### config.mk
export PLATFORM = asap7
export DESIGN_NAME = edid_hpd_controller
export DESIGN_NICKNAME = d
export VERILOG_FILES = /design/src/rtl/edid_hpd_controller.sv
export SDC_FILE = /design/constraint.sdc
export NUM_CORES = 1
export LEC_CHECK = 0
export BUFFER_PORTS_ARGS = -buffer_cell BUFx4_ASAP7_75t_R
export CAP_MARGIN = 30
export CORE_MARGIN = 1.2
export CORE_UTILIZATION = 40
export CORNER = TC
export DETAILED_ROUTE_END_ITERATION = 8
export HOLD_SLACK_MARGIN = 15.0
export PLACE_DENSITY = 0.73
export REMOVE_ABC_BUFFERS = 1
export SLEW_MARGIN = 20
export SYNTH_ARGS = -nofsm -noshare
export SYNTH_HDL_FRONTEND = slang
export SYNTH_SLANG_ARGS = --single-unit
### constraint.sdc
# times in ps, capacitances in fF
create_clock -name clk_sys_i -period 780 [get_ports clk_sys_i]
set_input_delay 78 -clock clk_sys_i [delete_from_list [all_inputs] [get_ports clk_sys_i]]
set_output_delay 78 -clock clk_sys_i [all_outputs]
set_load 5 [all_outputs]
### src/rtl/edid_hpd_controller.sv
// EDID EEPROM write sequencer: copies the default image from ROM after reset,
// then forwards host writes and drives HDMI hot-plug-detect.
module edid_hpd_controller #(
    parameter int unsigned g_size           = 128,
    parameter bit          g_auto_checksum  = 1'b1,
    parameter logic [15:0] g_hpd_low_cycles = 16'd50000
) (
    input  logic       clk_sys_i,
    input  logic       rst_i,
    output logic [7:0] rom_addr_o,
    input  logic [7:0] rom_data_i,
    input  logic [7:0] host_addr_i,
    input  logic [7:0] host_data_i,
    input  logic       host_wr_i,
    output logic       host_ready_o,
    input  logic       host_commit_i,
    input  logic       hdmi_p5v_i,
    output logic [7:0] edid_addr_o,
    output logic [7:0] edid_data_o,
    output logic       edid_wr_o,
    output logic       hpd_o,
    output logic       busy_o
);

    localparam logic [7:0] LAST_ADDR = 8'(g_size - 1);

    typedef enum logic [1:0] {
        ST_COPY     = 2'd0,
        ST_HPD_WAIT = 2'd1,
        ST_READY    = 2'd2
    } state_t;

    state_t      state_q, state_d;
    logic [7:0]  rom_addr_q, rom_addr_d;
    logic        issue_done_q, issue_done_d;
    logic [7:0]  edid_addr_q, edid_addr_d;
    logic [7:0]  edid_data_q, edid_data_d;
    logic        edid_wr_q, edid_wr_d;
    logic        hpd_q, hpd_d;
    logic [7:0]  checksum_q, checksum_d;
    logic [1:0]  p5v_sync_q, p5v_sync_d;
    logic        commit_pending_q, commit_pending_d;
    logic [15:0] cnt_q, cnt_d;

    logic p5v_s;
    logic copy_wr_c;
    logic last_copy_c;

    assign p5v_s = p5v_sync_q[1];

    always_ff @(posedge clk_sys_i or posedge rst_i) begin
        if (rst_i) begin
            state_q          <= ST_COPY;
            rom_addr_q       <= 8'd0;
            issue_done_q     <= 1'b0;
            edid_addr_q      <= 8'd0;
            edid_data_q      <= 8'd0;
            edid_wr_q        <= 1'b0;
            hpd_q            <= 1'b0;
            checksum_q       <= 8'd0;
            p5v_sync_q       <= 2'b00;
            commit_pending_q <= 1'b0;
            cnt_q            <= 16'd0;
        end else begin
            state_q          <= state_d;
            rom_addr_q       <= rom_addr_d;
            issue_done_q     <= issue_done_d;
            edid_addr_q      <= edid_addr_d;
            edid_data_q      <= edid_data_d;
            edid_wr_q        <= edid_wr_d;
            hpd_q            <= hpd_d;
            checksum_q       <= checksum_d;
            p5v_sync_q       <= p5v_sync_d;
            commit_pending_q <= commit_pending_d;
            cnt_q            <= cnt_d;
        end
    end

    always_comb begin
        state_d          = state_q;
        rom_addr_d       = rom_addr_q;
        issue_done_d     = issue_done_q;
        edid_addr_d      = edid_addr_q;
        edid_data_d      = edid_data_q;
        edid_wr_d        = 1'b0;
        checksum_d       = checksum_q;
        p5v_sync_d       = {p5v_sync_q[0], hdmi_p5v_i};
        commit_pending_d = commit_pending_q;
        cnt_d            = cnt_q;

        case (state_q)
            ST_COPY: begin
                if (host_commit_i) commit_pending_d = 1'b1;
                // Issue side: one ROM address per cycle, write lands a cycle later
                if (!issue_done_q) begin
                    edid_wr_d   = 1'b1;
                    edid_addr_d = rom_addr_q;
                    if (rom_addr_q == LAST_ADDR) issue_done_d = 1'b1;
                    else rom_addr_d = rom_addr_q + 8'd1;
                end
                if (edid_wr_q && edid_addr_q != LAST_ADDR)
                    checksum_d = checksum_q + rom_data_i;
                if (edid_wr_q && edid_addr_q == LAST_ADDR) begin
                    state_d          = ST_HPD_WAIT;
                    cnt_d            = g_hpd_low_cycles;
                    commit_pending_d = 1'b0;
                end
            end
            ST_HPD_WAIT: begin
                edid_wr_d = host_wr_i;
                if (host_wr_i) begin
                    edid_addr_d = host_addr_i;
                    edid_data_d = host_data_i;
                end
                if (host_commit_i) cnt_d = g_hpd_low_cycles;
                else if (cnt_q <= 16'd1) state_d = ST_READY;
                else cnt_d = cnt_q - 16'd1;
            end
            ST_READY: begin
                edid_wr_d = host_wr_i;
                if (host_wr_i) begin
                    edid_addr_d = host_addr_i;
                    edid_data_d = host_data_i;
                end
                if (host_commit_i) begin
                    state_d = ST_HPD_WAIT;
                    cnt_d   = g_hpd_low_cycles;
                end
            end
            default: state_d = ST_COPY;
        endcase

        // Based on next state so the low time equals the HPD_WAIT dwell exactly
        hpd_d = (state_d == ST_READY) && p5v_s;
    end

    // Copy writes take ROM data straight from the synchronous ROM's output
    assign copy_wr_c   = (state_q == ST_COPY) && edid_wr_q;
    assign last_copy_c = g_auto_checksum && (edid_addr_q == LAST_ADDR);

    always_comb begin
        edid_data_o = edid_data_q;
        if (copy_wr_c) edid_data_o = last_copy_c ? 8'(8'd0 - checksum_q) : rom_data_i;
    end

    assign rom_addr_o   = rom_addr_q;
    assign edid_addr_o  = edid_addr_q;
    assign edid_wr_o    = edid_wr_q;
    assign hpd_o        = hpd_q;
    assign host_ready_o = (state_q != ST_COPY);
    assign busy_o       = (state_q != ST_READY);

endmodule
==> results of run 1 <==
[state kept, by name (all words and copies together) (netlist names)]
register      flops
edid_data_q       8
cnt_q            16
hpd_o             1
rom_addr_o        8
edid_wr_o         1
edid_addr_o       8
issue_done_q      1
checksum_q        8
state_q           2
p5v_sync_q        2
[synth_stat cells (2+ instances only)]
cell	instances	area [sq um]
XOR2x2	2	0.321
OR4x1	6	0.612
AO31x2	2	0.467
BUFx2	12	0.875
INVx1	49	2.14
OAI21x1	14	1.63
OA21x2	17	1.74
AO221x1	4	0.583
OR3x1	13	1.14
DFFASRHQNx1	55	20.8
AND2x2	17	1.49
MAJx2	4	0.525
XNOR2x2	15	2.41
BUFx6f	2	0.292
NAND2x1	24	2.10
NOR2x1	26	2.27
OR2x2	2	0.175
BUFx3	2	0.175
AOI21x1	15	1.75
AND5x1	4	0.467
OA211x2	7	0.816
AND3x1	23	2.01
AND4x1	5	0.510
OAI22x1	3	0.437
AO22x1	5	0.656
OR5x1	3	0.350
AO21x1	31	2.71
[cells by family after synthesis]
group,Yosys count,share of synthesized area
buf+inv,67,0.0742
xor+xnor,17,0.0532
compound gates,101,0.221
other cells,1,0.000853
fa+ha+maj,5,0.0142
flops,55,0.406
simple gates,127,0.231
[final cells by class]
type                    count  area (sq um)  share of cell area
multi-input cells         250          26.6               0.432
flip-flops and latches     55          20.8               0.338
repair buffers             58          6.21               0.101
tie cells                  55          2.41              0.0391
well taps                  82          2.39              0.0388
inverters                  50          2.22              0.0360
clock buffers               8         0.933              0.0151
[report_power, final]
part	switching [uW]	internal, uW	leakage (uW)
Clock	25.8	21.5	0.00114
Sequential	9.52	74.2	0.00991
Combinational	40.8	52.3	0.0389
Total	76.1	148	0.0500
[metrics by stage]
stage / cells / total power [uW] / hold slack (ps)
final: 558 / 224 / 21.7
after floorplan: 410 / 165 / 46.6
after CTS: 556 / 224 / 21.3
after global routing: 558 / 232 / 18.5
after detailed placement: 548 / 178 / 48.9
after global placement: 548 / 177 / 48.4
[worst min-delay path by stage]
stage                                       start  depth (start not counted)                      end
after floorplan           p5v_sync_q[0]$_DFF_PP0_                          1  p5v_sync_q[1]$_DFF_PP0_
after global placement    p5v_sync_q[0]$_DFF_PP0_                          1  p5v_sync_q[1]$_DFF_PP0_
after detailed placement  p5v_sync_q[0]$_DFF_PP0_                          1  p5v_sync_q[1]$_DFF_PP0_
after CTS                              hdmi_p5v_i                          1  p5v_sync_q[0]$_DFF_PP0_
after global routing                   hdmi_p5v_i                          1  p5v_sync_q[0]$_DFF_PP0_
final                                  hdmi_p5v_i                          1  p5v_sync_q[0]$_DFF_PP0_
[metal layers]
metal  vias up  GRT usage  part of all wire
M1        1415          -                 -
M2        2104      0.151              0.39
M3         188      0.133              0.50
M4          36     0.0180             0.081
M5           0     0.0145             0.026
M6           0          0                 0
M7           -          0                 0
==> results.md, run 1 <==
- Outcome: complete, no violations
- Post-Syn Area: 51.3 sq um
- Pre-CTS setup slack: 315 ps
- Die W: 13.7 um
- Root Buffer: BUFx4
- Post-CTS Setup Inserts: 0
- Final HPWL DP: 759 um
- Seq cells post-synth: 55
- Final Cell Area: 61.6 sq um
- Asr flop ratio synth: 1.00
- First-pass GRT wire length: 1.66 mm
- Routed WL per cell: 1.80 um
- M4 wire length: 81 um
- Ratio of final minimum period to clock period: 0.688
- Reg2reg path depth: 6
- # hold bufs at CTS: 0
- GRT Resource Usage Total: 0.0650
- Number of global-route vias before repair: 3446
- IO Count: 57
- Area after DPL: 60.2 sq um
- Die footprint: 188 sq um
- Initial Util: 0.413
- Most common cell after layout, fill and taps aside: BUFx4
- GP Congestion: 0.529
- Row count: 41
- Sequential area share after synthesis: 0.406
- # nets final: 505
- Later-pin clock latency in the skew report: 60 ps
- CTS tree: built
- Worst Setup Start Kind: flip-flop
- Total Wirelength: 1.00 mm
- Slew @ Worst Pin: 179 ps
- Delay-heaviest family, CP: simple AND/OR/NAND/NOR gates
- H-Tree Depth: 2
- Clk_skew: 4.42 ps
- Filler instances: 654
- Cell Chain, Critical Path: NAND2x1, NOR2x1, OA211x2, AOI21x1, BUFx4
- Drt drc: 0
- Drt first pass iters: 3
- Share of layout cells above drive strength 1: 0.288
- Pwr Density: 3640 mW/mm^2
- Cells after Synth: 373
- Avg Inst Size Synth: 0.138 sq um
- Die Y: 13.7 um
- Grt ovf: 0
- Buffers on Ports: 56
- M3 WL: 503 um
- Vias: 3743
- Buf+Inv Stages, Crit Path: 1
- Worst setup path end: edid_data_o[4]
- Leakage power: 0.0500 uW
- Area Growth Syn to Fin: 20.1%
- Relative slew slack: 0.442
- Crit Reg-Reg Startpoint: state_q[0]$_DFF_PP0_
- Crit path max-delay cell type: NOR2x1
- Max-cap violation count: 0
- Post-layout min period: 536 ps
- R2r endpoint: cnt_q[12]$_DFFE_PP0P_
- Synth warnings: 1
- RSZ-0062 raised after global routing: no
- M2 wire length: 391 um
- Clk slew on worst S/H paths: 30 ps
- Final max-slew violation count: 0
- 1st-iter DRT viols: 89
- Setup TNS Final: 0 ps
- F_max: 1860 MHz
- CTS resizes: 0
- Most frequent cells in the layout: 61 x BUFx4, 55 x DFFASRHQNx1, 55 x TIEHIx1, 48 x INVx1, 31 x AO21x1
- Final setup vio count: 0
- Clock Tree Buf Depth: 2
- Arrival @ worst endpoint: 458 ps
- DRT antenna net count: 0
- Detailed-route vias per instance: 6.71
- Num CTS Buffers: 5
- Worst setup slack after layout: 244 ps
- Peak supply drop: 0.00219 V
- Sink Count: 55
- CP required: 702 ps
- Largest net degree at the start of global routing: 56
- Final Util: 0.495
- CP Class: reg -> out
- CP max FO: 21
- Cell count along the critical path: 5
- Diodes inserted: 0
- Crit end category: output port
- Core area: 124 sq um
- Worst path max stage delay: 96 ps
- Yosys cell types: 38
- Tightest Hold Check Type: in -> reg
- Flop2flop setup slack: 318 ps
- Synth Flop Type: DFFASRHQNx1
- Worst Setup SP: state_q[0]$_DFF_PP0_
- Final Hold Fails: 0
No activity file was read; power rests on OpenSTA's default activity.
==> inputs of run 2 (changes only) <==
==> constraint.sdc (replaced) <==
# times in ps, capacitances in fF
create_clock -name clk_sys_i -period 530 [get_ports clk_sys_i]
set_input_delay 53 -clock clk_sys_i [delete_from_list [all_inputs] [get_ports clk_sys_i]]
set_output_delay 53 -clock clk_sys_i [all_outputs]
set_load 5 [all_outputs]
==> run 2 against run 1 <==
  * Utilization is 0.66 points higher
  * Register-to-register slack got worse by 140 ps
  * Cell count up 2.2%
  * Critical endpoint is now edid_data_o[3]
  * Largest power group unchanged
==> results.md, run 2 (same netlist as run 1, synthesis figures left out) <==
- Pint: 209 uW
- Pwr Density: 5270 mW/mm^2
- CP max FO: 9
- CP required: 477 ps
- Relative slew slack: 0.547
- Top reg by flops: cnt_q
- Core area: 124 sq um
- Clock Tree Buf Depth: 2
- DRT antenna net count: 0
- Max reg flops: 16
- M2 wire length: 388 um
- F_max: 2260 MHz
- CP Class: reg -> out
- First-pass GRT wire length: 1.63 mm
- Ratio of final minimum period to clock period: 0.835
- Leakage power: 0.0509 uW
- Row count: 41
- Combinational share of power: 0.420
- Worst Setup Start Kind: flip-flop
- M4 wire length: 79 um
- GP Congestion: 0.511
- IO Count: 57
- Most common cell after layout, fill and taps aside: BUFx4
- Final max-slew violation count: 0
- Post-Layout Cell Count: 570
- GRT Resource Usage Total: 0.0646
- Largest net degree at the start of global routing: 56
- Area after DPL: 60.3 sq um
- Final HPWL DP: 743 um
- Die Y: 13.7 um
- Final setup vio count: 0
- Final Cell Area: 62.4 sq um
- Total Wirelength: 994 um
- P_sw: 120 uW
- Total Power: 329 uW
- Most frequent cells in the layout: 61 x BUFx4, 55 x DFFASRHQNx1, 55 x TIEHIx1, 48 x INVx1, 31 x AO21x1
- Reg2reg path depth: 6
- Tightest Hold Check Type: in -> async
- Post-layout min period: 443 ps
- Die W: 13.7 um
- Crit Reg-Reg Startpoint: edid_addr_o[2]$_DFFE_PP0P_
- 1st-iter DRT viols: 74
- H-Tree Depth: 2
- DR top layer: M5
- Later-pin clock latency in the skew report: 63 ps
- Switching fraction of total power: 0.366
- Buffers on Ports: 56
- Peak supply drop: 0.00414 V
- # nets final: 517
- Crit end category: output port
- Area Growth Syn to Fin: 21.7%
- Clk slew on worst S/H paths: 34 ps
- Outcome: complete, no violations
- Sink Count: 55
- Slew @ Worst Pin: 145 ps
- Setup TNS Final: 0 ps
- Final Util: 0.502
- Drt first pass iters: 4
- CTS resizes: 0
- Max-cap violation count: 0
- RSZ-0062 raised after global routing: no
- Grt ovf: 0
- Reg power frac: 0.375
- Clk_skew: 5.20 ps
- Clock group share of total power: 0.204
- # placed instances: 549
- Routed WL per cell: 1.74 um
- CTS tree: built
- M3 WL: 492 um
- Num CTS Buffers: 5
- Detailed-route vias per instance: 6.51
- Initial Util: 0.413
- Share of layout cells above drive strength 1: 0.305
- Arrival @ worst endpoint: 390 ps
- Final Hold Fails: 0
- Number of global-route vias before repair: 3417
- Root Buffer: BUFx4
- Diodes inserted: 0
- Drt drc: 0
- Worst Setup SP: edid_addr_o[2]$_DFFE_PP0P_
- Die footprint: 188 sq um
- Vias: 3712
## run 2: cell count changes in the layout (fill, tap and decap cells not counted)
cell   before  now
BUFx8       2    0
BUFx3       0    1
INVx6       0    3
BUFx2       1   11
## run 2: critical path, stage by stage (launching register included)
cell	delay [ps]
DFFASRHQNx1	80
OR4x1	43
OR5x1	77
OR3x1	40
OA211x2	39
AOI21x1	14
BUFx4	31
## run 2: power groups by stage
stage	Sequential (uW)	Combinational, uW	Clock (uW)
2_1_floorplan	125	118	0
3_3_place_gp	127	134	0
3_5_place_dp	127	135	0
4_1_cts	124	136	69.0
5_1_grt	124	144	72.2
6_report	124	138	67.2
## run 2: routing by layer
| metal | vias to the layer above | GRT usage |
|---|---|---|
| M7 | - | 0 |
| M3 | 182 | 0.127 |
| M6 | 0 | 0 |
| M5 | 0 | 0.0216 |
| M2 | 2054 | 0.148 |
| M4 | 37 | 0.0193 |
| M1 | 1439 | - |
## run 2: cell type report
type / instances / area (sq um)
Tie cell: 55 / 2.41
Inverter: 50 / 2.22
Tap cell: 82 / 2.39
Multi-Input combinational cell: 250 / 26.6
Clock inverter: 3 / 0.350
Clock buffer: 5 / 0.510
Fill cell: 644 / 61.9
Timing Repair Buffer: 70 / 7.10
Sequential cell: 55 / 20.8
## run 2: stage by stage
stage	worst slack, ps	hold WS [ps]
final	87.2	26.2
after global routing	75.3	23.3
after CTS	86.4	15.0
after detailed placement	163	47.5
after global placement	166	47.8
after floorplan	91.7	42.6
## run 2: what timing repair did
item	CTS	global route
hold buffers	8	3
hold endpoints to repair	7	19
setup buffers	0	0
## run 2: final timing paths
path | to | slack [ps]
hold / removal | checksum_q[3]$_DFFE_PP0P_ | 26
setup / recovery | edid_data_o[3] | 87
setup reg to reg | checksum_q[7]$_DFFE_PP0P_ | 178
hold reg to reg | p5v_sync_q[1]$_DFF_PP0_ | 45
max in group asynchronous | p5v_sync_q[0]$_DFF_PP0_ | 399
min in group clk_sys_i | p5v_sync_q[0]$_DFF_PP0_ | 27
==> inputs of run 3 (changes only) <==
==> constraint.sdc (replaced) <==
# times in ps, capacitances in fF
create_clock -name clk_sys_i -period 440 [get_ports clk_sys_i]
set_input_delay 44 -clock clk_sys_i [delete_from_list [all_inputs] [get_ports clk_sys_i]]
set_output_delay 44 -clock clk_sys_i [all_outputs]
set_load 5 [all_outputs]
==> run 3 against run 2 <==
  * Clock power grew 24%
  * First-iteration DRC count shrank 42%
  * Via count rose by 0.11%
  * Utilization grew 0.47 points
  * Setup slack worse by 69 ps
  * Design area rose by 0.93%
  * Cell count rose by 0.35%
  * Critical path depth did not move
  * Critical path type unchanged
  * Largest power group unchanged
  * Highest routed layer unchanged
==> results.md, run 3 (same netlist as run 1, synthesis figures left out) <==
- # nets final: 519
- Flop2flop setup slack: 99 ps
- Most frequent cells in the layout: 61 x BUFx4, 55 x DFFASRHQNx1, 55 x TIEHIx1, 48 x INVx1, 31 x AO21x1
- Initial Util: 0.413
- CP max FO: 9
- Num CTS Buffers: 5
- Final HPWL DP: 751 um
- Top reg by flops: cnt_q
- Ratio of final minimum period to clock period: 0.959
- Sink Count: 55
- Core area: 124 sq um
- Total Wirelength: 992 um
- Routed WL per cell: 1.73 um
- GRT Resource Usage Total: 0.0647
- First-pass GRT wire length: 1.65 mm
- Setup TNS Final: 0 ps
- Detailed-route vias per instance: 6.50
- Max reg flops: 16
- Outcome: complete, no violations
- Post-layout min period: 422 ps
- Diodes inserted: 0
- Drt drc: 0
- Final setup vio count: 0
- Later-pin clock latency in the skew report: 61 ps
- H-Tree Depth: 2
- 1st-iter DRT viols: 43
- Max-cap violation count: 0
- Number of global-route vias before repair: 3522
- Clk_skew: 4.23 ps
- Pwr Density: 6340 mW/mm^2
- Relative slew slack: 0.554
- Grt ovf: 0
- Pre-CTS setup slack: 83.1 ps
- GP Congestion: 0.509
- DRT antenna net count: 0
- Crit end category: output port
- Die W: 13.7 um
- Die footprint: 188 sq um
- Final Hold Fails: 0
- Tightest Hold Check Type: in -> reg
- Clk slew on worst S/H paths: 32 ps
- F_max: 2370 MHz
- Worst hold slack: 20.3 ps
- Most common cell after layout, fill and taps aside: BUFx4
- CP required: 396 ps
- Buffers on Ports: 56
- Post-CTS Setup Inserts: 0
- Root Buffer: BUFx4
- Worst Setup Start Kind: flip-flop
- Final max-slew violation count: 0
- Drt first pass iters: 2
- Peak supply drop: 0.00368 V
- Slew @ Worst Pin: 143 ps
- Arrival @ worst endpoint: 378 ps
- CTS tree: built
- Filler instances: 635
- Cell Chain, Critical Path: OR4x1, OR5x2, OR3x1, OA211x2, AOI21x1, BUFx4
- Share of layout cells above drive strength 1: 0.310
- Row count: 41
- IO Count: 57
- CP Class: reg -> out
- Worst path max stage delay: 79 ps
- Worst setup slack after layout: 18.1 ps
- Clock Tree Buf Depth: 2
- Vias: 3716
- Leakage power: 0.0515 uW
- Largest net degree at the start of global routing: 56
- Die Y: 13.7 um
- Crit path max-delay cell type: DFFASRHQNx1
- Area Growth Syn to Fin: 22.8%
- RSZ-0062 raised after global routing: no
[run 3: cell count changes in the layout (fill, tap and decap cells not counted), sizes merged]
cell / change
INV: -2
BUF: +3
CKINVDC: +1
[run 3: path summary, 6_finish.rpt]
kind / startpoint / end / cells after the start
max in group asynchronous: rst_i / rom_addr_o[3]$_DFFE_PP0P_ / 6
worst min-delay path: hdmi_p5v_i / p5v_sync_q[0]$_DFF_PP0_ / 3
worst max register to register: edid_addr_o[4]$_DFFE_PP0P_ / checksum_q[7]$_DFFE_PP0P_ / 6
worst min register to register: p5v_sync_q[0]$_DFF_PP0_ / p5v_sync_q[1]$_DFF_PP0_ / 1
min in group asynchronous: rst_i / checksum_q[7]$_DFFE_PP0P_ / 4
worst max-delay path: edid_addr_o[4]$_DFFE_PP0P_ / edid_data_o[3] / 6
[run 3: metal layers]
metal	GRT usage	up-vias	wire, um
M7	0	-	0
M6	0	0	0
M5	0.0156	0	28
M3	0.133	182	500
M2	0.147	2054	383
M4	0.0193	37	79
M1	-	1443	-
[run 3: area by class of cell]
| type | instances | area (sq um) | area share |
|---|---|---|---|
| timing repair buffer | 72 | 7.41 | 0.118 |
| clock inverter | 2 | 0.437 | 0.00694 |
| multi-input combinational | 250 | 26.6 | 0.422 |
| tie | 55 | 2.41 | 0.0382 |
| tap | 82 | 2.39 | 0.0380 |
| sequential | 55 | 20.8 | 0.331 |
| clock buffer | 6 | 0.685 | 0.0109 |
| inverter | 50 | 2.22 | 0.0352 |
[run 3: critical path: cells and delay by family, from the launching register on]
family / cells / cell delay (ps)
flops: 1 / 79
buf+inv: 1 / 31
simple gates: 3 / 152
compound gates: 2 / 52
[run 3: power breakdown]
part	leakage [uW]	internal (uW)	switching, uW
registers	0.00991	131	17.4
logic	0.0405	94.4	73.2
clock network	0.00113	31.8	51.4
[run 3: timing repair]
item | 4_1_cts | 5_1_grt
hold buffers | 10 | 2
endpoints found under the hold margin | 9 | 7
setup endpoints to repair | 0 | 1
gates resized for setup | 0 | 1
[run 3: per-stage QoR]
step,area (sq um),instances,util,total power [uW]
finish,63.0,572,0.507,400
global route,63.0,572,0.507,412
CTS,62.2,568,0.500,399
detailed placement,60.3,550,0.485,316
global placement,60.3,550,0.485,313
floorplan,52.1,410,-,292
